Note: the PDK is modified. The flow below ran on ASAP7 with modified .lib files, in which the cells' delays, pin capacitances and power were randomly rescaled. The results are therefore not those of the original ASAP7. The other PDK files (.lef, .gds, wire RC) are unchanged.

## src/rtl/ctrl_sequencer_pkg.sv

```systemverilog
// Shared definitions for the basic-processor control sequencer.
// Contents:
//   opcode_e        - the 4-bit ALU/control opcode set, including the
//                     reserved codes 11..14 and HALT = 4'hF
//   ST_*            - sequencer state encodings (IDLE/FETCH/EXEC/HALTED)
//   INSTR_W, *_MSB/*_LSB - instruction word width and field slice positions
//   is_reg_write()  - opcodes that write the register file
package definitions;

  // Opcode set; 11..14 are reserved and behave as no-ops.
  typedef enum logic [3:0] {
    OP_ADD   = 4'd0,
    OP_ADDI  = 4'd1,
    OP_LSH   = 4'd2,
    OP_RSH   = 4'd3,
    OP_AND   = 4'd4,
    OP_OR    = 4'd5,
    OP_NEG   = 4'd6,
    OP_GEQ   = 4'd7,
    OP_EQ    = 4'd8,
    OP_NEQ   = 4'd9,
    OP_BNZ   = 4'd10,
    OP_RSV11 = 4'd11,
    OP_RSV12 = 4'd12,
    OP_RSV13 = 4'd13,
    OP_RSV14 = 4'd14,
    OP_HALT  = 4'hF
  } opcode_e;

  // Sequencer states, kept as plain constants for legacy tooling.
  localparam logic [1:0] ST_IDLE   = 2'd0;
  localparam logic [1:0] ST_FETCH  = 2'd1;
  localparam logic [1:0] ST_EXEC   = 2'd2;
  localparam logic [1:0] ST_HALTED = 2'd3;

  // Instruction word layout: op[8:5] rd[4:3] im[2:0], with rs overlapping im[1:0].
  localparam int INSTR_W = 9;
  localparam int OP_MSB  = 8;
  localparam int OP_LSB  = 5;
  localparam int RD_MSB  = 4;
  localparam int RD_LSB  = 3;
  localparam int IM_MSB  = 2;
  localparam int IM_LSB  = 0;
  localparam int RS_MSB  = 1;
  localparam int RS_LSB  = 0;

  // Only the ALU operations (ADD..NEQ) produce a register-file write.
  function automatic logic is_reg_write(input opcode_e op);
    return (op <= OP_NEQ);
  endfunction

endpackage

```

## src/rtl/ctrl_sequencer_decode.sv

```systemverilog
// instr_decode: purely combinational decode of the instruction register.
// Ports:
//   ir        in   INSTR_W  latched instruction word
//   alu_op    out  4        opcode field
//   alu_im    out  3        immediate field
//   rd_addr   out  2        destination / read-port-A register
//   rs_addr   out  2        read-port-B register (shares bits with alu_im)
//   is_write  out  1        instruction writes the register file
//   is_branch out  1        instruction is BNZ
//   is_halt   out  1        instruction is HALT
module instr_decode
  import definitions::*;
(
  input  logic [INSTR_W-1:0] ir,
  output logic [3:0]         alu_op,
  output logic [2:0]         alu_im,
  output logic [1:0]         rd_addr,
  output logic [1:0]         rs_addr,
  output logic               is_write,
  output logic               is_branch,
  output logic               is_halt
);

  opcode_e op;

  assign op      = opcode_e'(ir[OP_MSB:OP_LSB]);
  assign alu_op  = ir[OP_MSB:OP_LSB];
  assign alu_im  = ir[IM_MSB:IM_LSB];
  assign rd_addr = ir[RD_MSB:RD_LSB];
  assign rs_addr = ir[RS_MSB:RS_LSB];

  // Classify the opcode; reserved codes fall through with all flags low.
  always_comb begin
    is_write  = is_reg_write(op);
    is_branch = (op == OP_BNZ);
    is_halt   = (op == OP_HALT);
  end

endmodule

```

## src/rtl/ctrl_sequencer.sv

```systemverilog
// ctrl_sequencer: multi-cycle fetch/execute control for the 8-bit processor.
// Owns the PC and the instruction register, fetches over a req/ack handshake
// and drives ALU / register-file controls for one EXEC cycle per instruction.
// Ports:
//   Clk, Reset       clock; asynchronous active-low reset
//   Start            pulse that starts execution at PC=0 (from IDLE or HALTED)
//   ImemReq/Addr     fetch request and address (address is always the PC)
//   ImemAck/Data     fetch acknowledge with same-cycle instruction data
//   AluOp/AluIm      ALU opcode and immediate (non-zero only in EXEC)
//   RdAddr/RsAddr    register-file addresses (non-zero only in EXEC)
//   AluBranch        ALU branch flag, used only by BNZ in EXEC
//   RegWrEn          register-file write strobe, EXEC only
//   Pc               registered program counter
//   Done             high while halted
module ctrl_sequencer
  import definitions::*;
#(
  parameter int PC_W = 10
) (
  input  logic               Clk,
  input  logic               Reset,
  input  logic               Start,
  output logic               ImemReq,
  output logic [PC_W-1:0]    ImemAddr,
  input  logic               ImemAck,
  input  logic [INSTR_W-1:0] ImemData,
  output logic [3:0]         AluOp,
  output logic [2:0]         AluIm,
  output logic [1:0]         RdAddr,
  output logic [1:0]         RsAddr,
  input  logic               AluBranch,
  output logic               RegWrEn,
  output logic [PC_W-1:0]    Pc,
  output logic               Done
);

  logic [1:0]         state, state_next;
  logic [PC_W-1:0]    pc, pc_next;
  logic [INSTR_W-1:0] ir;

  logic [3:0] dec_op;
  logic [2:0] dec_im;
  logic [1:0] dec_rd, dec_rs;
  logic       dec_write, dec_branch, dec_halt;
  logic       in_exec;
  logic [PC_W-1:0] branch_offset;

  instr_decode u_decode (
    .ir        (ir),
    .alu_op    (dec_op),
    .alu_im    (dec_im),
    .rd_addr   (dec_rd),
    .rs_addr   (dec_rs),
    .is_write  (dec_write),
    .is_branch (dec_branch),
    .is_halt   (dec_halt)
  );

  // Sign-extend the 3-bit immediate so PC arithmetic wraps naturally mod 2^PC_W.
  assign branch_offset = {{(PC_W-3){dec_im[2]}}, dec_im};

  // Next-state and next-PC logic. The PC only moves on Start or at the end
  // of EXEC; HALT leaves it pointing at the HALT instruction.
  always_comb begin
    state_next = state;
    pc_next    = pc;
    case (state)
      ST_IDLE, ST_HALTED: begin
        if (Start) begin
          state_next = ST_FETCH;
          pc_next    = '0;
        end
      end
      ST_FETCH: begin
        if (ImemAck) state_next = ST_EXEC;
      end
      ST_EXEC: begin
        if (dec_halt) begin
          state_next = ST_HALTED;
        end else begin
          state_next = ST_FETCH;
          pc_next    = (dec_branch && AluBranch) ? pc + branch_offset
                                                 : pc + PC_W'(1);
        end
      end
      default: state_next = ST_IDLE;
    endcase
  end

  // State and PC registers; reset drops everything back to IDLE at PC 0.
  always_ff @(posedge Clk or negedge Reset) begin
    if (!Reset) begin
      state <= ST_IDLE;
      pc    <= '0;
    end else begin
      state <= state_next;
      pc    <= pc_next;
    end
  end

  // The instruction register captures memory data only on an acked fetch.
  always_ff @(posedge Clk or negedge Reset) begin
    if (!Reset) begin
      ir <= '0;
    end else if (state == ST_FETCH && ImemAck) begin
      ir <= ImemData;
    end
  end

  // Outputs decode straight from state so ImemReq drops as soon as reset
  // is asserted, without waiting for a clock edge.
  assign in_exec  = (state == ST_EXEC);
  assign ImemReq  = (state == ST_FETCH);
  assign ImemAddr = pc;
  assign Pc       = pc;
  assign Done     = (state == ST_HALTED);
  assign AluOp    = in_exec ? dec_op : 4'd0;
  assign AluIm    = in_exec ? dec_im : 3'd0;
  assign RdAddr   = in_exec ? dec_rd : 2'd0;
  assign RsAddr   = in_exec ? dec_rs : 2'd0;
  assign RegWrEn  = in_exec & dec_write;

endmodule

```

## config.mk

```make
export PLATFORM = asap7
export DESIGN_NAME = ctrl_sequencer
export DESIGN_NICKNAME = d
export VERILOG_FILES = /design/src/rtl/ctrl_sequencer_pkg.sv /design/src/rtl/ctrl_sequencer_decode.sv /design/src/rtl/ctrl_sequencer.sv
export SDC_FILE = /design/constraint.sdc
export NUM_CORES = 1
export LEC_CHECK = 0
export ABC_AREA = 1
export BC_NLDM_LIB_FILES = /design/modified/asap7sc7p5t_AO_RVT_FF_nldm_211120.lib /design/modified/asap7sc7p5t_INVBUF_RVT_FF_nldm_220122.lib /design/modified/asap7sc7p5t_OA_RVT_FF_nldm_211120.lib /design/modified/asap7sc7p5t_SIMPLE_RVT_FF_nldm_211120.lib /design/modified/asap7sc7p5t_SEQ_RVT_FF_nldm_220123.lib
export BUFFER_PORTS_ARGS = -buffer_cell BUFx2_ASAP7_75t_R
export CORE_MARGIN = 1
export CORE_UTILIZATION = 55
export CORNER = BC
export CTS_BUF_LIST = BUFx16f_ASAP7_75t_R
export DETAILED_ROUTE_END_ITERATION = 8
export PLACE_DENSITY = 0.83
export REMOVE_ABC_BUFFERS = 1
export SLEW_MARGIN = 15
export SYNTH_ARGS = -nofsm -noshare
export SYNTH_HDL_FRONTEND = slang
export SYNTH_SLANG_ARGS = --single-unit
```

## constraint.sdc

```tcl
# times in ps, capacitances in fF
create_clock -name Clk -period 670 [get_ports Clk]
set_input_delay 167.5 -clock Clk [delete_from_list [all_inputs] [get_ports Clk]]
set_output_delay 167.5 -clock Clk [all_outputs]
set_load 1 [all_outputs]
```

## asap7_excerpts/config.mk

```make
# From asap7/config.mk (excerpt)
# A value set with ?= is a default, which the design's own settings replace.
export DONT_USE_CELLS          = *x1p*_ASAP7* *xp*_ASAP7*
export DONT_USE_CELLS          += SDF* ICG*
export IO_PLACER_H             ?= M4
export IO_PLACER_V             ?= M5
export MIN_ROUTING_LAYER       ?= M2
export MIN_CLK_ROUTING_LAYER   ?= M4
export MAX_ROUTING_LAYER       ?= M7
```

## asap7_excerpts/tech.lef

```lef
# From asap7/lef/asap7_tech_1x_201209.lef (excerpt)
LAYER M2
  TYPE ROUTING ;
  DIRECTION HORIZONTAL ;
  WIDTH 0.018 ;
  PITCH 0.045 0.036 ;
END M2
LAYER M3
  TYPE ROUTING ;
  DIRECTION VERTICAL ;
  PITCH 0.036 ;
  WIDTH 0.018 ;
END M3
LAYER M4
  TYPE ROUTING ;
  DIRECTION HORIZONTAL ;
  PITCH 0.048 ;
  WIDTH 0.024 ;
END M4
LAYER M5
  TYPE ROUTING ;
  DIRECTION VERTICAL ;
  PITCH 0.048 ;
  WIDTH 0.024 ;
END M5
LAYER M6
  TYPE ROUTING ;
  DIRECTION HORIZONTAL ;
  PITCH 0.064 ;
  WIDTH 0.032 ;
END M6
LAYER M7
  TYPE ROUTING ;
  DIRECTION VERTICAL ;
  PITCH 0.064 ;
  WIDTH 0.032 ;
  TYPE ROUTING ;
  DIRECTION VERTICAL ;
END M7
# From asap7/lef/asap7sc7p5t_28_R_1x_220121a.lef (excerpt)
SITE asap7sc7p5t
  CLASS CORE ;
  SIZE 0.054 BY 0.270 ;
END asap7sc7p5t
```

## asap7_excerpts/setRC.tcl

```tcl
# From asap7/setRC.tcl (excerpt)
# Resistance in kohm and capacitance in fF, per um of wire. Final timing uses extracted values instead.
set_layer_rc -layer M2 -resistance 4.62311E-02 -capacitance 1.84542E-01
set_layer_rc -layer M3 -resistance 3.63251E-02 -capacitance 1.53955E-01
set_layer_rc -layer M4 -resistance 2.03083E-02 -capacitance 1.89434E-01
set_layer_rc -layer M5 -resistance 1.93005E-02 -capacitance 1.71593E-01
set_layer_rc -layer M6 -resistance 1.18619E-02 -capacitance 1.76146E-01
set_layer_rc -layer M7 -resistance 1.25311E-02 -capacitance 1.47030E-01
set_wire_rc -signal -resistance 3.23151E-02 -capacitance 1.73323E-01
set_wire_rc -clock -resistance 5.13971E-02 -capacitance 1.44549E-01
```

## asap7_excerpts/modified/cells.lib

```liberty
/* Modified .lib (not the original ASAP7 values) */
/* An excerpt, not the whole library; the values are the modified ones that the flow read. Cells:
   for some kinds of gate, the type with the most total area after synthesis of the first run. It
   also covers part of the worst setup path after synthesis of the first run. Some of that path's
   arcs have their delay table, with only the index points near the path's slews and loads. Of an
   arc's conditions, only those that set its delay on the path are kept. The other tables are
   samples, cut to their first index points. All files have the units and conditions of the first.
   Everything else is left out. */
/* /design/modified/asap7sc7p5t_AO_RVT_FF_nldm_211120.lib (modified) */
library (asap7sc7p5t_AO_RVT_FF_nldm_211120) {
  delay_model : table_lookup;
  capacitive_load_unit (1,ff);
  leakage_power_unit : "1pW";
  time_unit : "1ps";
  voltage_unit : "1V";
  nom_voltage : 0.77;
  lu_table_template (delay_template_7x7_x1) {
    variable_1 : input_net_transition;
    variable_2 : total_output_net_capacitance;
  }
  power_lut_template (power_template_7x7_x1) {
    variable_1 : input_transition_time;
    variable_2 : total_output_net_capacitance;
  }
  cell (AO21x1_ASAP7_75t_R) {
    area : 0.08748;
    leakage_power () {
      value : 96.7778;
    }
    pin (Y) {
      direction : output;
      function : "(A1 * A2) + (B)";
      internal_power () {
        related_pin : "B";
        when : "(!A1 * !A2)";
        rise_power (power_template_7x7_x1) {
          index_1 ("5, 10, 20");
          index_2 ("0.72, 1.44");
          values ( \
            "0.219231, 0.229544", \
            "0.208704, 0.217191", \
            "0.202541, 0.210234" \
          );
        }
      }
    }
    pin (A1) {
      direction : input;
      capacitance : 0.601408;
    }
    pin (A2) {
      direction : input;
      capacitance : 0.615148;
    }
    pin (B) {
      direction : input;
      capacitance : 0.615429;
    }
  }
  cell (AOI211x1_ASAP7_75t_R) {
    area : 0.17496;
    pin (Y) {
      direction : output;
      function : "(!A1 * !B * !C) + (!A2 * !B * !C)";
      timing () {
        related_pin : "A2";
        timing_sense : negative_unate;
        timing_type : combinational;
        cell_fall (delay_template_7x7_x1) {
          index_1 ("40, 80");
          index_2 ("1.44, 2.88, 5.76");
          values ( \
            "30.859, 39.4298, 54.049", \
            "39.8385, 50.6967, 69.1286" \
          );
        }
      }
    }
    pin (A1) {
      direction : input;
      capacitance : 0.888297;
    }
    pin (A2) {
      direction : input;
      capacitance : 0.96709;
    }
    pin (B) {
      direction : input;
      capacitance : 0.945821;
    }
    pin (C) {
      direction : input;
      capacitance : 1.02789;
    }
  }
}
/* /design/modified/asap7sc7p5t_INVBUF_RVT_FF_nldm_220122.lib (modified) */
library (asap7sc7p5t_INVBUF_RVT_FF_nldm_211120) {
  lu_table_template (delay_template_7x7_x1) {
    variable_1 : input_net_transition;
    variable_2 : total_output_net_capacitance;
  }
  cell (BUFx2_ASAP7_75t_R) {
    area : 0.0729;
    leakage_power () {
      value : 74.8016;
    }
    pin (Y) {
      direction : output;
      function : "A";
      timing () {
        related_pin : "A";
        timing_sense : positive_unate;
        timing_type : combinational;
        cell_rise (delay_template_7x7_x1) {
          index_1 ("5, 10");
          index_2 ("1.44, 2.88");
          values ( \
            "21.0461, 24.8391", \
            "23.575, 27.3583" \
          );
        }
      }
    }
    pin (A) {
      direction : input;
      capacitance : 0.421241;
    }
  }
  cell (INVx1_ASAP7_75t_R) {
    area : 0.04374;
    leakage_power () {
      value : 47.9458;
    }
    pin (Y) {
      direction : output;
      function : "!A";
      timing () {
        related_pin : "A";
        timing_sense : negative_unate;
        timing_type : combinational;
        cell_rise (delay_template_7x7_x1) {
          index_1 ("5, 10, 20");
          index_2 ("0.72, 1.44");
          values ( \
            "9.67835, 13.3584", \
            "12.4326, 16.4921", \
            "16.3303, 21.7226" \
          );
        }
      }
    }
    pin (A) {
      direction : input;
      capacitance : 0.581159;
    }
  }
}
/* /design/modified/asap7sc7p5t_OA_RVT_FF_nldm_211120.lib (modified) */
library (asap7sc7p5t_OA_RVT_FF_nldm_211120) {
  lu_table_template (delay_template_7x7_x1) {
    variable_1 : input_net_transition;
    variable_2 : total_output_net_capacitance;
  }
  cell (OAI21x1_ASAP7_75t_R) {
    area : 0.11664;
    leakage_power () {
      value : 67.7652;
    }
    pin (Y) {
      direction : output;
      function : "(!A1 * !A2) + (!B)";
      timing () {
        related_pin : "A2";
        timing_sense : negative_unate;
        timing_type : combinational;
        cell_rise (delay_template_7x7_x1) {
          index_1 ("10, 20, 40");
          index_2 ("0.72, 1.44");
          values ( \
            "14.1631, 17.2294", \
            "17.1019, 20.6045", \
            "21.3641, 25.6412" \
          );
        }
      }
    }
    pin (A1) {
      direction : input;
      capacitance : 0.978976;
    }
    pin (A2) {
      direction : input;
      capacitance : 0.852347;
    }
    pin (B) {
      direction : input;
      capacitance : 1.08932;
    }
  }
}
/* /design/modified/asap7sc7p5t_SIMPLE_RVT_FF_nldm_211120.lib (modified) */
library (asap7sc7p5t_SIMPLE_RVT_FF_nldm_250407) {
  lu_table_template (delay_template_7x7) {
    variable_1 : input_net_transition;
    variable_2 : total_output_net_capacitance;
  }
  power_lut_template (power_template_7x7) {
    variable_1 : input_transition_time;
    variable_2 : total_output_net_capacitance;
  }
  cell (AND2x2_ASAP7_75t_R) {
    area : 0.08748;
    cell_leakage_power : 84.9922;
    leakage_power () {
      value : 84.9922;
    }
    pin (Y) {
      direction : output;
      function : "(A * B)";
      timing () {
        related_pin : "A";
        timing_sense : positive_unate;
        timing_type : combinational;
        cell_rise (delay_template_7x7) {
          index_1 ("5, 10, 20");
          index_2 ("1.44, 2.88, 5.76");
          values ( \
            "28.0002, 32.7947, 41.0652", \
            "29.8692, 34.6591, 42.9187", \
            "33.2046, 38.0199, 46.3039" \
          );
        }
      }
    }
    pin (A) {
      direction : input;
      capacitance : 0.480698;
    }
    pin (B) {
      direction : input;
      capacitance : 0.490459;
    }
  }
  cell (FAx1_ASAP7_75t_R) {
    area : 0.20412;
    cell_leakage_power : 114.89;
    leakage_power () {
      value : 114.89;
    }
    pin (CON) {
      direction : output;
      function : "(!A * !B) + (!A * !CI) + (!B * !CI)";
      timing () {
        related_pin : "B";
        timing_sense : negative_unate;
        timing_type : combinational;
        when : "(!A * CI)";
        cell_rise (delay_template_7x7) {
          index_1 ("20, 40");
          index_2 ("0.72, 1.44, 2.88, 5.76");
          values ( \
            "32.7503, 39.3664, 52.2696, 77.5559", \
            "41.6434, 49.4615, 62.885, 88.2606" \
          );
        }
      }
    }
    pin (SN) {
      direction : output;
      function : "(A * B * !CI) + (A * !B * CI) + (!A * B * CI) + (!A * !B * !CI)";
    }
    pin (A) {
      direction : input;
      capacitance : 1.53246;
    }
    pin (B) {
      direction : input;
      capacitance : 1.68148;
    }
    pin (CI) {
      direction : input;
      capacitance : 1.23847;
    }
  }
  cell (NAND2x1_ASAP7_75t_R) {
    area : 0.08748;
    cell_leakage_power : 62.7996;
    leakage_power () {
      value : 62.7996;
    }
    pin (Y) {
      direction : output;
      function : "(!A) + (!B)";
    }
    pin (A) {
      direction : input;
      capacitance : 0.927923;
    }
    pin (B) {
      direction : input;
      capacitance : 0.929273;
    }
  }
  cell (NAND2x2_ASAP7_75t_R) {
    area : 0.1458;
    pin (Y) {
      direction : output;
      function : "(!A) + (!B)";
      timing () {
        related_pin : "B";
        timing_sense : negative_unate;
        timing_type : combinational;
        cell_fall (delay_template_7x7) {
          index_1 ("5, 10, 20, 40, 80");
          index_2 ("1.44, 2.88, 5.76");
          values ( \
            "8.31338, 10.7852, 15.5526", \
            "10.1389, 13.1004, 17.9579", \
            "12.2622, 16.1725, 22.3746", \
            "14.6643, 19.8888, 28.1282", \
            "17.0366, 23.8208, 34.8778" \
          );
        }
      }
    }
    pin (A) {
      direction : input;
      capacitance : 1.80522;
    }
    pin (B) {
      direction : input;
      capacitance : 1.91071;
    }
  }
  cell (NOR2x1_ASAP7_75t_R) {
    area : 0.08748;
    cell_leakage_power : 49.084;
    leakage_power () {
      value : 49.084;
    }
    pin (Y) {
      direction : output;
      function : "(!A * !B)";
      internal_power () {
        related_pin : "B";
        rise_power (power_template_7x7) {
          index_1 ("5, 10");
          index_2 ("0.72, 1.44");
          values ( \
            "0.646882, 0.661832", \
            "0.630261, 0.642659" \
          );
        }
      }
    }
    pin (A) {
      direction : input;
      capacitance : 0.882446;
    }
    pin (B) {
      direction : input;
      capacitance : 0.894394;
    }
  }
  cell (NOR2x2_ASAP7_75t_R) {
    area : 0.1458;
    pin (Y) {
      direction : output;
      function : "(!A * !B)";
      timing () {
        related_pin : "B";
        timing_sense : negative_unate;
        timing_type : combinational;
        cell_fall (delay_template_7x7) {
          index_1 ("40, 80");
          index_2 ("1.44, 2.88");
          values ( \
            "17.0953, 22.2682", \
            "21.77, 28.5654" \
          );
        }
      }
    }
    pin (A) {
      direction : input;
      capacitance : 1.70773;
    }
    pin (B) {
      direction : input;
      capacitance : 1.80353;
    }
  }
  cell (OR5x2_ASAP7_75t_R) {
    area : 0.13122;
    cell_leakage_power : 134.699;
    leakage_power () {
      value : 134.699;
    }
    pin (Y) {
      direction : output;
      function : "(A) + (B) + (C) + (D) + (E)";
      timing () {
        related_pin : "A";
        timing_sense : positive_unate;
        timing_type : combinational;
        cell_rise (delay_template_7x7) {
          index_1 ("5, 10, 20");
          index_2 ("1.44, 2.88, 5.76");
          values ( \
            "28.2468, 32.9296, 41.0795", \
            "31.3446, 36.0182, 44.1899", \
            "37.1225, 41.7814, 49.9443" \
          );
        }
      }
    }
    pin (A) {
      direction : input;
      capacitance : 0.578608;
    }
    pin (B) {
      direction : input;
      capacitance : 0.532994;
    }
    pin (C) {
      direction : input;
      capacitance : 0.530965;
    }
    pin (D) {
      direction : input;
      capacitance : 0.530839;
    }
    pin (E) {
      direction : input;
      capacitance : 0.573651;
    }
  }
  cell (TIEHIx1_ASAP7_75t_R) {
    area : 0.04374;
    cell_leakage_power : 0.856198;
    leakage_power () {
      value : 0.856198;
    }
    pin (H) {
      direction : output;
      function : "1";
    }
  }
  cell (XOR2x1_ASAP7_75t_R) {
    area : 0.17496;
    pin (Y) {
      direction : output;
      function : "(A * !B) + (!A * B)";
      timing () {
        related_pin : "A";
        timing_sense : positive_unate;
        timing_type : combinational;
        when : "!B";
        cell_fall (delay_template_7x7) {
          index_1 ("10, 20, 40");
          index_2 ("0.72, 1.44, 2.88");
          values ( \
            "23.6355, 25.5924, 28.8651", \
            "26.6879, 28.6341, 31.904", \
            "31.44, 33.4732, 36.872" \
          );
        }
      }
    }
    pin (A) {
      direction : input;
      capacitance : 1.32635;
    }
    pin (B) {
      direction : input;
      capacitance : 1.3236;
    }
  }
  cell (XOR2x2_ASAP7_75t_R) {
    area : 0.16038;
    cell_leakage_power : 118.29;
    leakage_power () {
      value : 118.29;
    }
    pin (Y) {
      direction : output;
      function : "(A * !B) + (!A * B)";
    }
    pin (A) {
      direction : input;
      capacitance : 0.776744;
    }
    pin (B) {
      direction : input;
      capacitance : 0.843757;
    }
  }
}
/* /design/modified/asap7sc7p5t_SEQ_RVT_FF_nldm_220123.lib (modified) */
library (asap7sc7p5t_SEQ_RVT_FF_nldm_220123) {
  lu_table_template (delay_template_7x7) {
    variable_1 : input_net_transition;
    variable_2 : total_output_net_capacitance;
  }
  power_lut_template (passive_power_template_7x1) {
    variable_1 : input_transition_time;
  }
  cell (DFFASRHQNx1_ASAP7_75t_R) {
    area : 0.37908;
    leakage_power () {
      value : 135.376;
    }
    pin (QN) {
      direction : output;
      function : "IQN";
      timing () {
        related_pin : "CLK";
        timing_sense : non_unate;
        timing_type : rising_edge;
        cell_rise (delay_template_7x7) {
          index_1 ("5, 10, 20");
          index_2 ("0.72, 1.44, 2.88");
          values ( \
            "49.8743, 54.6423, 62.5123", \
            "51.9197, 56.7013, 64.5751", \
            "55.5752, 60.3574, 68.2305" \
          );
        }
      }
    }
    pin (CLK) {
      direction : input;
      capacitance : 0.412585;
      internal_power () {
        when : "(!D * !RESETN * !SETN * !QN)";
        rise_power (passive_power_template_7x1) {
          index_1 ("5, 10");
          values ( \
            "0.3345, 0.32966" \
          );
        }
      }
    }
    pin (D) {
      direction : input;
      capacitance : 0.511212;
    }
    pin (RESETN) {
      direction : input;
      capacitance : 0.658385;
    }
    pin (SETN) {
      direction : input;
      capacitance : 0.954857;
    }
    ff (IQN,IQNN) {
      clear : "!SETN";
      clocked_on : "CLK";
      next_state : "!D";
      preset : "!RESETN";
    }
  }
}
```

# results with the modified .lib
=== Yosys cells after proc, flatten, opt, wreduce, memory -nomap -nowiden ===
Index checks and enable logic that the tools add are counted.
Widths: inputs -> output; s select.

* Equality and inequality tests: 8
* Reduce and logical (&&, ||, !) cells: 7
* Add/subtract/negate cells: 2
* Mux-type cells: 12
* Bitwise gates (word level): 1
* $lt $le $gt $ge: 1

{| class="wikitable"
|+ Operators by type and width
! kind !! count
|-
| $mux 10 || 3
|-
| $pmux 10 s2 || 1
|-
| $add 10x1->10 const B || 1
|-
| $add 10x10->10 || 1
|-
| $mux 2 || 5
|-
| $eq 4x4->1 const B || 2
|-
| $pmux 2 s3 || 1
|-
| $eq 2x2->1 const B || 2
|-
| $le 4x4->1 const B || 1
|-
| $mux 4 || 1
|-
| $ne 2x2->1 const B || 2
|-
| $mux 3 || 1
|-
| $reduce_and 3->1 || 1
|-
| $eq 2x1->1 const B || 1
|-
| $logic_and 1x1->1 || 2
|-
| $logic_not 2->1 || 1
|-
| $ne 2x1->1 const B || 1
|-
| $reduce_and 2->1 || 1
|-
| $reduce_bool 2->1 || 1
|-
| $reduce_or 2->1 || 1
|-
| $and 1x1->1 || 1
|}

* Output and inout port bits: 34
* Register bits: 21
* Input bits: 14

=== Depth between registers and ports, before layout ===
Gate-level depths: netlist of the first run.

* Word-level depth: 5
* Depth in mapped cells: 11
* Depth with buffers taken out: 10

=== Modules after synthesis ===
A second synthesis of the first run with hierarchy kept.

* Cell total of the unflattened synthesis: 207
* Area, all modules: 25.836 um^2

{| class="wikitable"
|+ By module, submodules not included
! module !! area each (um^2) !! cells an instance !! times used
|-
| ctrl_sequencer || 24.174 || 189 || 1
|-
| instr_decode || 1.662 || 18 || 1
|}

=== Worst setup path before layout of the first run ===
OpenSTA, ideal clock, no wires.

* Kind: input-to-reg
* From: input port AluBranch
* To: register pc[6] (netlist: ImemAddr[6])
* Data arrival time: 424.2 ps
* Setup time: 24.0 ps
* Stages: 9
* Slack: 221.9 ps
* Required time: 646.0 ps
* Path through: NAND2x2 -> NOR3x1 -> NAND2x2 -> FAx1 -> AOI211x1 -> NOR3x2 -> NOR2x2 -> XOR2x1 -> OAI21x1

* Cells in the longest elaborated chain, start to end: 4

{| class="wikitable"
|+ Ends and longest elaborated chain
! item !! RTL line !! RTL
|-
| from (decl) || ctrl_sequencer.sv:31 || <nowiki>input logic AluBranch,</nowiki>
|-
| $logic_and 1x1->1 || ctrl_sequencer.sv:82 || <nowiki>pc_next = (dec_branch && AluBranch) ? pc + branch_offset</nowiki>
|-
| $mux 10 || ctrl_sequencer.sv:82 ||
|-
| $mux 10 || ctrl_sequencer.sv:78 || <nowiki>if (dec_halt) begin</nowiki>
|-
| $pmux 10 s2 || ctrl_sequencer.sv:67 || <nowiki>case (state)</nowiki>
|-
| to (signal assigned) || ctrl_sequencer.sv:97 || <nowiki>pc <= pc_next;</nowiki>
|-
| to (decl) || ctrl_sequencer.sv:38 || <nowiki>logic [PC_W-1:0] pc, pc_next;</nowiki>
|}

No other way between the ends. The select of a mux whose other input is x is not followed.
A chain may end at the register's enable or synchronous reset.

=== Final worst setup path of the first run ===
* From: register state[0]
* To: output port AluIm[0]

* Cells in the longest elaborated chain, start to end: 2

{| class="wikitable"
|+ Ends and longest elaborated chain
! item !! RTL line !! RTL
|-
| from (decl) || ctrl_sequencer.sv:37 || <nowiki>logic [1:0] state, state_next;</nowiki>
|-
| from (signal assigned) || ctrl_sequencer.sv:96 || <nowiki>state <= state_next;</nowiki>
|-
| $eq 2x2->1 || ctrl_sequencer.sv:112 || <nowiki>assign in_exec = (state == ST_EXEC);</nowiki>
|-
| $mux 3 || ctrl_sequencer.sv:118 || <nowiki>assign AluIm = in_exec ? dec_im : 3'd0;</nowiki>
|-
| to (decl) || ctrl_sequencer.sv:28 || <nowiki>output logic [2:0] AluIm,</nowiki>
|}

No other way between the ends.

=== The excerpt's cells in the synthesized netlist of the first run ===
{| class="wikitable"
|+ Instances and area
! library cell !! count !! area of all instances (um^2)
|-
| DFFASRHQNx1 || 21 || 7.961
|-
| NOR2x1 || 28 || 2.449
|-
| AO21x1 || 26 || 2.274
|-
| XOR2x2 || 9 || 1.443
|-
| BUFx2 || 16 || 1.166
|-
| OAI21x1 || 10 || 1.166
|-
| INVx1 || 25 || 1.094
|-
| NAND2x1 || 10 || 0.875
|-
| NOR2x2 || 6 || 0.875
|-
| AOI211x1 || 2 || 0.350
|-
| NAND2x2 || 2 || 0.292
|-
| AND2x2 || 3 || 0.262
|-
| FAx1 || 1 || 0.204
|-
| XOR2x1 || 1 || 0.175
|-
| OR5x2 || 1 || 0.131
|-
| TIEHIx1 || 1 || 0.044
|-
| types not in the excerpt (14) || 26 || 3.762
|-
| total || 188 || 24.524
|}

=== Cell delays on the worst setup path before layout of the first run ===
OpenSTA, ideal clock, no wires.

* Kind: input-to-reg
* Input arrival: 167.5 ps

{| class="wikitable"
|+ Arc by arc
! library cell !! timing arc !! edges !! input transition (ps) !! fanout !! load (fF) !! arc delay (ps)
|-
| NAND2x2 || B->Y || rise->fall || 0.0 || 2 || 2.90 || 8.5
|-
| NOR3x1 || C->Y || fall->rise || 24.1 || 4 || 4.60 || 34.4
|-
| NAND2x2 || B->Y || rise->fall || 51.2 || 2 || 2.53 || 19.6
|-
| FAx1 || B->CON || fall->rise || 27.1 || 3 || 2.41 || 51.7
|-
| AOI211x1 || A2->Y || rise->fall || 79.1 || 2 || 3.23 || 52.7
|-
| NOR3x2 || A->Y || fall->rise || 66.5 || 3 || 3.74 || 30.6
|-
| NOR2x2 || B->Y || rise->fall || 43.6 || 1 || 1.32 || 17.1
|-
| XOR2x1 || A->Y || fall->fall || 19.5 || 1 || 0.85 || 26.9
|-
| OAI21x1 || A2->Y || fall->rise || 16.6 || 1 || 0.51 || 15.1
|}

* Data arrival time: 424.1 ps
* Required time: 646.0 ps
* Slack: 221.9 ps

# results with the modified .lib
==> results.md, run 1 <==
- Outcome: finished clean
- Gr ovfl total: 0
- I/O pin count: 48
- R2r startpoint: ir[6]
- CP Launch Point: state[0]
- Drt wl/cell: ~1.4 um
- Top post-synthesis cells by count: NOR2x1 (28), AO21x1 (26), INVx1 (25)
- Routed Antenna Nets: 0
- Sequential share of power: between 20% and 30%
- Synthesized flop and latch total: 21
- Slew @ Worst Pin: roughly 200 ps
- Critical path fanouts, max: 11
- Fin util: around two thirds
- Sequential fraction of the synthesis area: ~32%
- TritonCTS clock tree: done
- Switch Pwr: about 0.1 mW
- WS Path Type: reg2out
- Root Buffer Master: BUFx16f
- First-pass GRT wire length: around 690 um
- Crit. path cell count: 5
- Mapped Area: approximately 25 um^2
- Total GRT Usage: roughly 7.0%
- Routed via count: about 1600
- CORE AREA: about 43 um^2
- CP Capture Type: primary output
- Flop-to-flop setup slack: between 200 and 300 ps
- Sw Share: between 30% and 40%
- Number of global-route vias before repair: 1582
- Highest-delay cell along the critical path: DFFASRHQNx1
- Hold Crit Class: reg2reg
- Post_cts resized: 0
- Final setup fails: 0
- Hpwl dp: approximately 330 um
- Die X: a little under 9 um
- First DRT Iteration DRCs: 13
- H-tree depth: 1
- Placement Setup Slack: 177.5 ps
- Final-report hold violation count: 0
- Synth area leader: DFFASRHQNx1
- Crit path buf inv count: 3
- Worst-path clk slew: ~12 ps
- Routability cong.: ~0.51
- Clock Latency Late Sink: between 40 and 50 ps
- Most used DFF post-synth: DFFASRHQNx1
- Logic pwr share: 47.4%
- PortBufs: between 40 and 50
- DR pass1 iterations: 4
- Worst R2R Path Depth: 10
- Min cycle time layout: ~440 ps
- Routed wl M4: ~40 um
- Final slew viol count: 0
- Antenna cells: 0
- Routed wl M3: between 200 and 250 um
- Netlist cell types: 30
- VDD IR max: 2.608 mV
- RSZ-0062 raised after global routing: no
- CP Capture Point: AluIm[0]
- P_leak: between 10 and 15 nW
- CTS Buffer Depth: 2
- FP Rows: 24
- Post-synth top area share: between 30 and 40%
- Area grow syn2layout: 19.74%
- Asr flop ratio synth: 100.0%
- Total negative slack: 0 ps
- Synth Warn #: 1
- Worst path cell trace: INVx2, NOR2x2, INVx2, NOR2x1, BUFx2
- CTS Hold Bufs: 0
- Num CTS Buffers: 3
- Synth top area cells: DFFASRHQNx1 (32%), NOR2x1 (10%), AO21x1 (9.3%)
- Final period util: roughly 66%
- Crit start category: register
- Layout cell share with drive strength beyond 1: between 30% and 40%
- Clk sinks: 21
- Max_cap viols: 0
- Most used cell, CP: INVx2
- Internal power: approximately 0.21 mW
- Postcts setup bufs: 0
- Power per cell area: 10490 nW/um^2
- Worst-case clock skew: 1.718 ps
- Initial core utilization: between 50% and 60%
- Top delay family on crit path: buffers and inverters
- Fin worst setup slack: about 230 ps
- Routed wire length: ~400 um
- Reg2reg end: ImemAddr[6]
- # nets final: about 260
- Most frequent cell after synthesis: NOR2x1
- Syn avg cell area: ~0.13 um^2
- Mapped Cells: approximately 190
- Worst path max stage delay: just over 60 ps
- Via density: between 5 and 6
- Data required time of the critical path: about 500 ps
- FMAX: approximately 2300 MHz
- Largest net degree at the start of global routing: 22
- Full die area: 75.29 um^2
- Headroom to the max-slew limit: around two fifths
- Wire length on M2: 146 um
- CP arrival: 276 ps
- Height of the die: roughly 8.7 um
- Remaining DRCs: 0
- Clock power frac: 24.5%
## kinds of logic (layout without fill, tap and decap cells)
| logic type | after synthesis | count (layout) | share of synthesized area (%) |
|---|---|---|---|
| AO/OA/AOI/OAI | 51 | 51 | 22.77 |
| buffers and inverters | 49 | 80 | 13.20 |
| flip-flops | 21 | 21 | 32.46 |
| other | 1 | 21 | 0.1784 |
| XOR/XNOR | 11 | 11 | 7.253 |
| AND/OR/NAND/NOR | 54 | 54 | 23.31 |
| adder cells (fa/ha/maj) | 1 | 1 | 0.8323 |
## placed cells by master (no fill, tap or decap), types with 2 or more instances in the layout
master,instances
AND2x2,3
AOI21x1,6
BUFx2,47
XOR2x2,9
NOR2x1,28
OAI22x1,4
INVx1,26
NAND2x1,10
OAI21x1,10
TIEHIx1,21
INVx2,3
NOR2x2,6
AO21x1,26
NAND2x2,2
DFFASRHQNx1,21
BUFx16f,3
AOI211x1,2
## sequential cells by signal, indices dropped and copies added (netlist names)
register / count
ImemAddr: 10
state: 2
ir: 9
## worst reg2reg max path, stage by stage, from the launching register on
cell and delay [ps]:
DFFASRHQNx1 79, INVx1 28, NAND2x1 17, NOR3x1 35, NAND2x2 22, FAx1 57, AOI211x1 55, NOR3x2 32
NOR2x2 18, XOR2x1 27, OAI21x1 17
## per-layer routing
| metal | global-route usage [%] | vias up | part of all wire (%) |
|---|---|---|---|
| M3 | 14.43 | 74 | 50 |
| M5 | 2.206 | 0 | 3.2 |
| M4 | 3.296 | 20 | 10 |
| M7 | 0 | - | 0 |
| M1 | - | 655 | - |
| M2 | 14.17 | 876 | 36 |
| M6 | 0 | 0 | 0 |
## cell type report
class,instances,area (um^2)
well taps,48,1.400
multi-input cells,117,13.28
fillers,218,13.68
repair buffers,47,3.426
clock buffers,3,0.9623
tie cells,21,0.9185
inverters,29,1.371
clock inverters,1,0.04374
flip-flops and latches,21,7.961
## power by group through the flow
stage          sequential [mW]  clock, mW  combinational [mW]
3_3_place_gp            0.0870          0               0.145
4_1_cts                 0.0864     0.0758               0.147
3_5_place_dp            0.0872          0               0.146
2_1_floorplan           0.0844          0               0.115
5_1_grt                 0.0878     0.0770               0.153
6_report                0.0865     0.0755               0.146
## worst min-delay path by stage
stage                           start          end  slack, ps  cells after the start
final                     ImemAddr[0]  ImemAddr[0]         60                      1
after global routing      ImemAddr[0]  ImemAddr[0]         62                      1
after CTS                 ImemAddr[0]  ImemAddr[0]         60                      1
after detailed placement  ImemAddr[0]  ImemAddr[0]         59                      1
after global placement    ImemAddr[0]  ImemAddr[0]         56                      1
after floorplan           ImemAddr[0]  ImemAddr[0]         53                      1
## stage by stage
| stage | cells | hold slack, ps | total power [mW] | cell area, um^2 |
|---|---|---|---|---|
| 6_report | 287 | 60.13 | 0.3080 | 29.36 |
| 5_1_grt | 287 | 62.27 | 0.3175 | 29.36 |
| 4_1_cts | 287 | 60.35 | 0.3091 | 29.36 |
| 3_5_place_dp | 283 | 58.91 | 0.2333 | 28.36 |
| 3_3_place_gp | 283 | 55.76 | 0.2320 | 28.36 |
| 2_1_floorplan | 188 | 53.46 | 0.1991 | 23.53 |
Power figures use the tool's default switching activity.
==> run 2, diff against run 1 <==
--- a/config.mk
+++ b/config.mk
@@ -5,15 +5,15 @@
 export SDC_FILE = /design/constraint.sdc
 export NUM_CORES = 1
 export LEC_CHECK = 0
-export ABC_AREA = 1
+export ABC_AREA = 0
 export BC_NLDM_LIB_FILES = /design/modified/asap7sc7p5t_AO_RVT_FF_nldm_211120.lib /design/modified/asap7sc7p5t_INVBUF_RVT_FF_nldm_220122.lib /design/modified/asap7sc7p5t_OA_RVT_FF_nldm_211120.lib /design/modified/asap7sc7p5t_SIMPLE_RVT_FF_nldm_211120.lib /design/modified/asap7sc7p5t_SEQ_RVT_FF_nldm_220123.lib
 export BUFFER_PORTS_ARGS = -buffer_cell BUFx2_ASAP7_75t_R
 export CORE_MARGIN = 1
-export CORE_UTILIZATION = 55
+export CORE_UTILIZATION = 49
 export CORNER = BC
 export CTS_BUF_LIST = BUFx16f_ASAP7_75t_R
 export DETAILED_ROUTE_END_ITERATION = 8
-export PLACE_DENSITY = 0.83
+export PLACE_DENSITY = 0.79
 export REMOVE_ABC_BUFFERS = 1
 export SLEW_MARGIN = 15
 export SYNTH_ARGS = -nofsm -noshare
==> constraint.sdc (replaced) <==
# times in ps, capacitances in fF
create_clock -name Clk -period 360 [get_ports Clk]
set_input_delay 90 -clock Clk [delete_from_list [all_inputs] [get_ports Clk]]
set_output_delay 90 -clock Clk [all_outputs]
set_load 1 [all_outputs]
# results with the modified .lib
==> run 2 against run 1 <==
Net effect: cell count up 7.3%; wire length rose by 22%; count of clock-buffer cells in the layout stayed put; the flow now finishes with violations (negative setup slack); largest cell class unchanged; global-route usage grew 1.0 points; critical path depth is 3 higher.
==> results.md, run 2 <==
- Mapped Area: 23.21 um^2 (was 24.52 um^2)
- Sequential fraction of the synthesis area: 34.30% (was 32.46%)
- Finished Layout Cells: 308 (was 287)
- Die X: 8.882 um (was 8.677 um)
- Routed Antenna Nets: 0 (unchanged)
- Layout cell share with drive strength beyond 1: 43.80% (was 33.05%)
- DR pass1 iterations: 3 (was 4)
- Gr ovfl total: 0 (unchanged)
- Asr flop ratio synth: 100.0% (unchanged)
- Fin worst setup slack: -45.93 ps (was 226.4 ps)
- Top delay family on crit path: simple AND/OR/NAND/NOR gates (was buffers and inverters)
- Area grow syn2layout: 33.67% (was 19.74%)
- Full die area: 78.89 um^2 (was 75.29 um^2)
- Max reg flops: 10 (unchanged)
- Routability cong.: 0.5172 (was 0.5094)
- Final period util: 112.8%
- Crit start category: register (unchanged)
- Commonest cells after routing, fill and taps aside: BUFx2 (47), BUFx3 (33), NOR2x1 (26) (was BUFx2 (47), NOR2x1 (28), INVx1 (26), AO21x1 (26))
- Worst-case clock skew: 1.744 ps (was 1.718 ps)
- Routed via count: 1872 (was 1625)
- Total GRT Usage: 8.017% (was 6.998%)
- Worst-path clk slew: 13 ps (was 12 ps)
- H-tree depth: 1 (unchanged)
- Worst path max stage delay: 70 ps (was 61 ps)
- Root Buffer Master: BUFx16f (unchanged)
- TritonCTS clock tree: done (unchanged)
- Inst Count DP: 301 (was 283)
- Multi-input logic area: 12.25 um^2 (was 13.28 um^2)
- Headroom to the max-slew limit: 70.68% (was 38.62%)
- Wire length on M2: 165 um (was 146 um)
- Post-synth top area share: 34.30% (was 32.46%)
- I/O pin count: 48 (unchanged)
- Height of the die: 8.882 um (was 8.677 um)
- Routed wire length: 496 um (was 406 um)
- Top post-synthesis cells by count: NOR2x1 (26), DFFASRHQNx1 (21), BUFx2 (16) (was NOR2x1 (28), AO21x1 (26), INVx1 (25))
- FMAX: between 2000 and 2500 MHz
- Worst R2R Path Depth: 8 (was 10)
- Routed wl M3: 253 um (was 204 um)
- Highest-delay cell along the critical path: DFFASRHQNx1 (unchanged)
- Total negative slack: -113.1 ps (was 0 ps)
- Most frequent cell after synthesis: NOR2x1 (unchanged)
- Synth Warn #: 1 (unchanged)
- Register Area: 7.961 um^2 (unchanged)
- Area post-placement: 29.44 um^2 (was 28.36 um^2)
- Commonest non-fill, non-tap cell in the layout: BUFx2 (unchanged)
- Max_cap viols: 0 (unchanged)
- Post-route cell area: 31.03 um^2 (was 29.36 um^2)
- First-pass GRT wire length: 803 um (was 686 um)
- Final slew viol count: 0 (unchanged)
- Netlist cell types: 37 (was 30)
- Num CTS Buffers: 3 (unchanged)
- Worst path cell trace: NAND3x2, OR4x2, FAx1, AND3x1, AND5x1, NOR2x1, OR3x1, OAI21x1 (was INVx2, NOR2x2, INVx2, NOR2x1, BUFx2)
- Min cycle time layout: between 400 and 500 ps
- CP arrival: 434 ps (was 276 ps)
- Synth area leader: DFFASRHQNx1 (unchanged)
- Crit. path cell count: 8 (was 5)
- # nets final: 274 (was 255)
- VDD IR max: 5.808 mV (was 2.608 mV)
- Syn avg cell area: 0.1311 um^2 (was 0.1304 um^2)
- Most used DFF post-synth: DFFASRHQNx1 (unchanged)
- WS Path Type: reg2reg (was reg2out)
- Antenna cells: 0 (unchanged)
- Largest net degree at the start of global routing: 22 (unchanged)
- Hold_ws: 55.73 ps (was 60.13 ps)
- Data required time of the critical path: 388 ps (was 502 ps)
- RSZ-0062 raised after global routing: yes (was no)
- Remaining DRCs: 0 (unchanged)
- Mapped Cells: 177 (was 188)
- Synth top area cells: DFFASRHQNx1 (34%), NOR2x1 (9.8%), AO21x1 (5.3%) (was DFFASRHQNx1 (32%), NOR2x1 (10%), AO21x1 (9.3%))
- P_leak: 16.77 nW (was 14.14 nW)
- Number of global-route vias before repair: 1810 (was 1582)
- Synthesized flop and latch total: 21 (unchanged)
- Hpwl dp: 383.2 um (was 329.3 um)
- Outcome: finished, violations left (was finished clean)
- Via density: 6.078 (was 5.662)
- CTS Buffer Depth: 2 (unchanged)
- Fin util: 67.56% (was 68.22%)
- Critical path fanouts, max: 3 (was 11)
- Slew @ Worst Pin: 93.82 ps (was 196.4 ps)
- Hold Crit Class: in2async (was reg2reg)
- Routed wl M4: 59 um (was 41 um)
- Initial core utilization: 50.54% (was 56.98%)
- First DRT Iteration DRCs: 28 (was 13)
- FP Rows: 25 (was 24)
- Drt wl/cell: 1.610 um (was 1.415 um)
- Power per cell area: 21490 nW/um^2 (was 10490 nW/um^2)
- Clock Latency Late Sink: 46 ps (about the same)
- Clk sinks: 21 (unchanged)
- Failing checks: negative setup slack
- Final setup fails: 6 (was 0)
- CP Capture Type: register (was primary output)
- PortBufs: 47 (unchanged)
- CORE AREA: 45.93 um^2 (was 43.04 um^2)
- Final-report hold violation count: 0 (unchanged)
- Crit path buf inv count: 0 (was 3)
- Fillers: 259 (was 218)
==> run 2: power by group <==
part	leakage, nW	switching (mW)	internal (mW)
sequential	1.62	0.0253	0.116
combinational	14.3	0.140	0.243
clock	0.889	0.0297	0.113
==> run 2: what timing repair did <==
action | 4_1_cts | 5_1_grt
pin swaps | 16 | 2
hold buffers | 0 | 0
resized for setup | 1 | 7
endpoints found under the setup margin | 8 | 8
setup buffers | 3 | 1
==> run 2: path summary, 6_finish.rpt <==
check / slack (ps) / end / start
setup / recovery: -46 / ImemAddr[8] / ir[7]
hold / removal: 56 / ImemAddr[9] / Reset
setup reg to reg: -46 / ImemAddr[8] / ir[7]
hold reg to reg: 61 / ImemAddr[8] / ImemAddr[8]
max in group asynchronous: 286 / ImemAddr[3] / Reset
min in group Clk: 61 / ImemAddr[8] / ImemAddr[8]
==> run 2: layout make-up <==
type,instances,share of cell area [%]
flip-flops and latches,21,25.66
inverters,15,2.162
repair buffers,83,21.76
well taps,50,4.699
clock buffers,3,3.102
clock inverters,1,0.1880
multi-input cells,114,39.47
tie cells,21,2.961
==> run 2: cell families after synthesis <==
kind of cell             Yosys count  synth area share (%)
buffers and inverters             41                 13.32
AO/OA/AOI/OAI                     33                 16.14
flip-flops                        21                 34.30
other                              1                0.1884
XOR/XNOR                           2                 1.382
adder cells (fa/ha/maj)            3                 2.073
AND/OR/NAND/NOR                   76                 32.60
==> run 2: per-stage QoR <==
step	setup WS, ps	total power, mW
2_1_floorplan	-73.81	0.3617
3_3_place_gp	-92.18	0.4990
3_5_place_dp	-98.64	0.5032
4_1_cts	-46.07	0.6563
5_1_grt	-59.68	0.6858
6_report	-45.93	0.6667
==> run 2: metal layers <==
metal	track usage, %	vias up	part of all wire, %
M1	-	736	-
M2	16.16	1005	33
M3	16.82	108	51
M4	3.488	23	12
M5	2.492	0	3.4
M6	0	0	0
M7	0	-	0
==> run 3, diff against run 2 <==
--- a/config.mk
+++ b/config.mk
@@ -9,11 +9,10 @@
 export BC_NLDM_LIB_FILES = /design/modified/asap7sc7p5t_AO_RVT_FF_nldm_211120.lib /design/modified/asap7sc7p5t_INVBUF_RVT_FF_nldm_220122.lib /design/modified/asap7sc7p5t_OA_RVT_FF_nldm_211120.lib /design/modified/asap7sc7p5t_SIMPLE_RVT_FF_nldm_211120.lib /design/modified/asap7sc7p5t_SEQ_RVT_FF_nldm_220123.lib
 export BUFFER_PORTS_ARGS = -buffer_cell BUFx2_ASAP7_75t_R
 export CORE_MARGIN = 1
-export CORE_UTILIZATION = 49
+export CORE_UTILIZATION = 25
 export CORNER = BC
 export CTS_BUF_LIST = BUFx16f_ASAP7_75t_R
 export DETAILED_ROUTE_END_ITERATION = 8
-export PLACE_DENSITY = 0.79
 export REMOVE_ABC_BUFFERS = 1
 export SLEW_MARGIN = 15
 export SYNTH_ARGS = -nofsm -noshare
# results with the modified .lib
==> run 3 against run 2 <==
Net effect: sequential power about the same; die area up 72%; via count down 0.11%; the flow still finishes with violations (negative setup slack); count of clock-buffer cells in the layout unchanged; total power up 0.78%; worst hold slack better by 0.39 ps; core utilization down 32 points; largest cell class unchanged; sequential cell count unchanged; clock power up 3%; largest power group unchanged.
==> results.md, run 3 (synthesis results as in run 2) <==
- Max reg flops: 10 (unchanged)
- Worst-path clk slew: 14 ps (was 13 ps)
- Highest-delay cell along the critical path: DFFASRHQNx1 (unchanged)
- Final slew viol count: 0 (unchanged)
- Total GRT Usage: 4.744% (was 8.017%)
- # nets final: 277 (was 274)
- FP Rows: 35 (was 25)
- Finished Layout Cells: 331 (was 308)
- Top delay family on crit path: simple AND/OR/NAND/NOR gates (unchanged)
- Placement Setup Slack: -98.76 ps (was -98.64 ps)
- P_leak: 16.69 nW (was 16.77 nW)
- Internal power: 0.4756 mW (was 0.4717 mW)
- Data required time of the critical path: 387 ps (was 388 ps)
- Max_cap viols: 0 (unchanged)
- Power per cell area: 21150 nW/um^2 (was 21490 nW/um^2)
- Area grow syn2layout: 36.87% (was 33.67%)
- Flop-to-flop setup slack: -48 ps (was -46 ps)
- I/O pin count: 48 (unchanged)
- TritonCTS clock tree: done (unchanged)
- Routed wire length: 517 um (was 496 um)
- Worst-case clock skew: 2.578 ps (was 1.744 ps)
- Clk sinks: 21 (unchanged)
- Layout cell share with drive strength beyond 1: 44.06% (was 43.80%)
- Min cycle time layout: 407.6 ps (was 405.9 ps)
- CP Capture Type: register (unchanged)
- Routed Antenna Nets: 0 (unchanged)
- Drt wl/cell: 1.562 um (was 1.610 um)
- RSZ-0062 raised after global routing: yes (unchanged)
- Worst path max stage delay: 73 ps (was 70 ps)
- Critical path fanouts, max: 4 (was 3)
- Sequential share of power: 21.1% (about the same)
- Inst Count DP: 324 (was 301)
- Slew @ Worst Pin: 98.97 ps (was 93.82 ps)
- FMAX: 2453 MHz (was 2463 MHz)
- Largest net degree at the start of global routing: 22 (unchanged)
- Die X: 11.64 um (was 8.882 um)
- Switch Pwr: 0.1962 mW (was 0.1950 mW)
- Number of global-route vias before repair: 1853 (was 1810)
- WS Path Type: reg2reg (unchanged)
- CTS Buffer Depth: 2 (unchanged)
- Hold Crit Class: in2async (unchanged)
- Full die area: 135.4 um^2 (was 78.89 um^2)
- Antenna cells: 0 (unchanged)
- Fin worst setup slack: -47.59 ps (was -45.93 ps)
- CP arrival: 434 ps (about the same)
- Num CTS Buffers: 3 (unchanged)
- R2r startpoint: ir[5] (was ir[7])
- Routed via count: 1870 (was 1872)
- First DRT Iteration DRCs: 63 (was 28)
- Logic pwr share: 57.2% (was 57.5%)
- Gr ovfl total: 0 (unchanged)
- H-tree depth: 1 (unchanged)
- Final-report hold violation count: 0 (unchanged)
- Crit start category: register (unchanged)
- Headroom to the max-slew limit: 69.07% (was 70.68%)
- Routability cong.: 0.5693 (was 0.5172)
- Outcome: finished, violations left (unchanged)
- Crit path buf inv count: 0 (unchanged)
- Commonest cells after routing, fill and taps aside: BUFx2 (47), BUFx3 (38), NOR2x1 (26) (was BUFx2 (47), BUFx3 (33), NOR2x1 (26))
- First-pass GRT wire length: 836 um (was 803 um)
- Height of the die: 11.64 um (was 8.882 um)
- Root Buffer Master: BUFx16f (unchanged)
- Commonest non-fill, non-tap cell in the layout: BUFx2 (unchanged)
- Sw Share: 29.20% (was 29.25%)
- Clock power frac: 21.7% (was 21.3%)
- Reg2reg end: ImemAddr[8] (unchanged)
- Via density: 5.650 (was 6.078)
- Remaining DRCs: 0 (unchanged)
- Initial core utilization: 25.70% (was 50.54%)
- Worst R2R Path Depth: 8 (unchanged)
- Hpwl dp: 410.8 um (was 383.2 um)
- DR pass1 iterations: 4 (was 3)
- Clock Latency Late Sink: 47 ps (was 46 ps)
- Worst path cell trace: NAND3x2, OR4x2, FAx1, AND3x1, AND5x1, NOR2x1, OR3x1, OAI21x1 (unchanged)
- Total negative slack: -115.8 ps (was -113.1 ps)
- VDD IR max: 5.428 mV (was 5.808 mV)
- Final period util: 113.2% (was 112.8%)
- CORE AREA: 90.32 um^2 (was 45.93 um^2)
- PortBufs: 47 (unchanged)
- Final setup fails: 6 (unchanged)
- Total power: 0.6719 mW (was 0.6667 mW)
- Failing checks: negative setup slack (unchanged)
-- run 3: changes by cell type in the layout (fill, tap and decap cells not counted), sizes merged --
| cell | before | now |
|---|---|---|
| BUF | 86 | 89 |
-- run 3: layout make-up --
type / count / area, um^2
repair buffers: 86 / 6.896
well taps: 70 / 2.041
multi-input cells: 114 / 12.23
inverters: 15 / 0.6707
tie cells: 21 / 0.9185
flip-flops and latches: 21 / 7.961
fillers: 463 / 58.55
clock buffers: 3 / 0.9623
clock inverters: 1 / 0.08748
-- run 3: per-stage QoR --
| step | util [%] | area [um^2] | hold WS, ps |
|---|---|---|---|
| global placement | 33.53 | 30.28 | 59.39 |
| global route | 35.17 | 31.77 | 59.48 |
| finish | 35.17 | 31.77 | 56.12 |
| detailed placement | 33.53 | 30.28 | 59.41 |
| CTS | 35.17 | 31.77 | 57.68 |
| floorplan | - | 21.67 | 56.08 |
-- run 3: what timing repair did --
action | CTS | global route
gates resized for setup | 3 | 0
endpoints found under the setup margin | 8 | 8
pin swaps | 18 | 4
hold buffers | 0 | 0
setup buffers | 3 | 0
-- run 3: worst max-delay path by stage --
stage,from,to,depth (start not counted)
finish,ir[5],ImemAddr[8],8
global route,ir[5],ImemAddr[8],8
CTS,ir[5],ImemAddr[8],8
detailed placement,AluBranch,ImemAddr[8],9
global placement,AluBranch,ImemAddr[8],9
floorplan,ir[5],ImemAddr[6],9
-- run 3: worst reg2reg max path, delay by kind of cell, from the launching register on --
family          cells  stage delay, ps
compound gates      1              12
fa+ha+maj           1              46
simple gates        6             257
flops               1              73
-- run 3: power groups by stage --
stage	registers [mW]	logic [mW]	clock network, mW
after CTS	0.142	0.386	0.148
after detailed placement	0.144	0.370	0
final	0.142	0.384	0.146
after global placement	0.144	0.369	0
after global routing	0.144	0.401	0.150
after floorplan	0.159	0.203	0
-- run 3: per-layer routing --
metal	track usage (%)	wire length, um
M7	0	0
M5	1.194	19
M3	9.417	246
M2	10.08	196
M4	2.483	55
M6	0	0
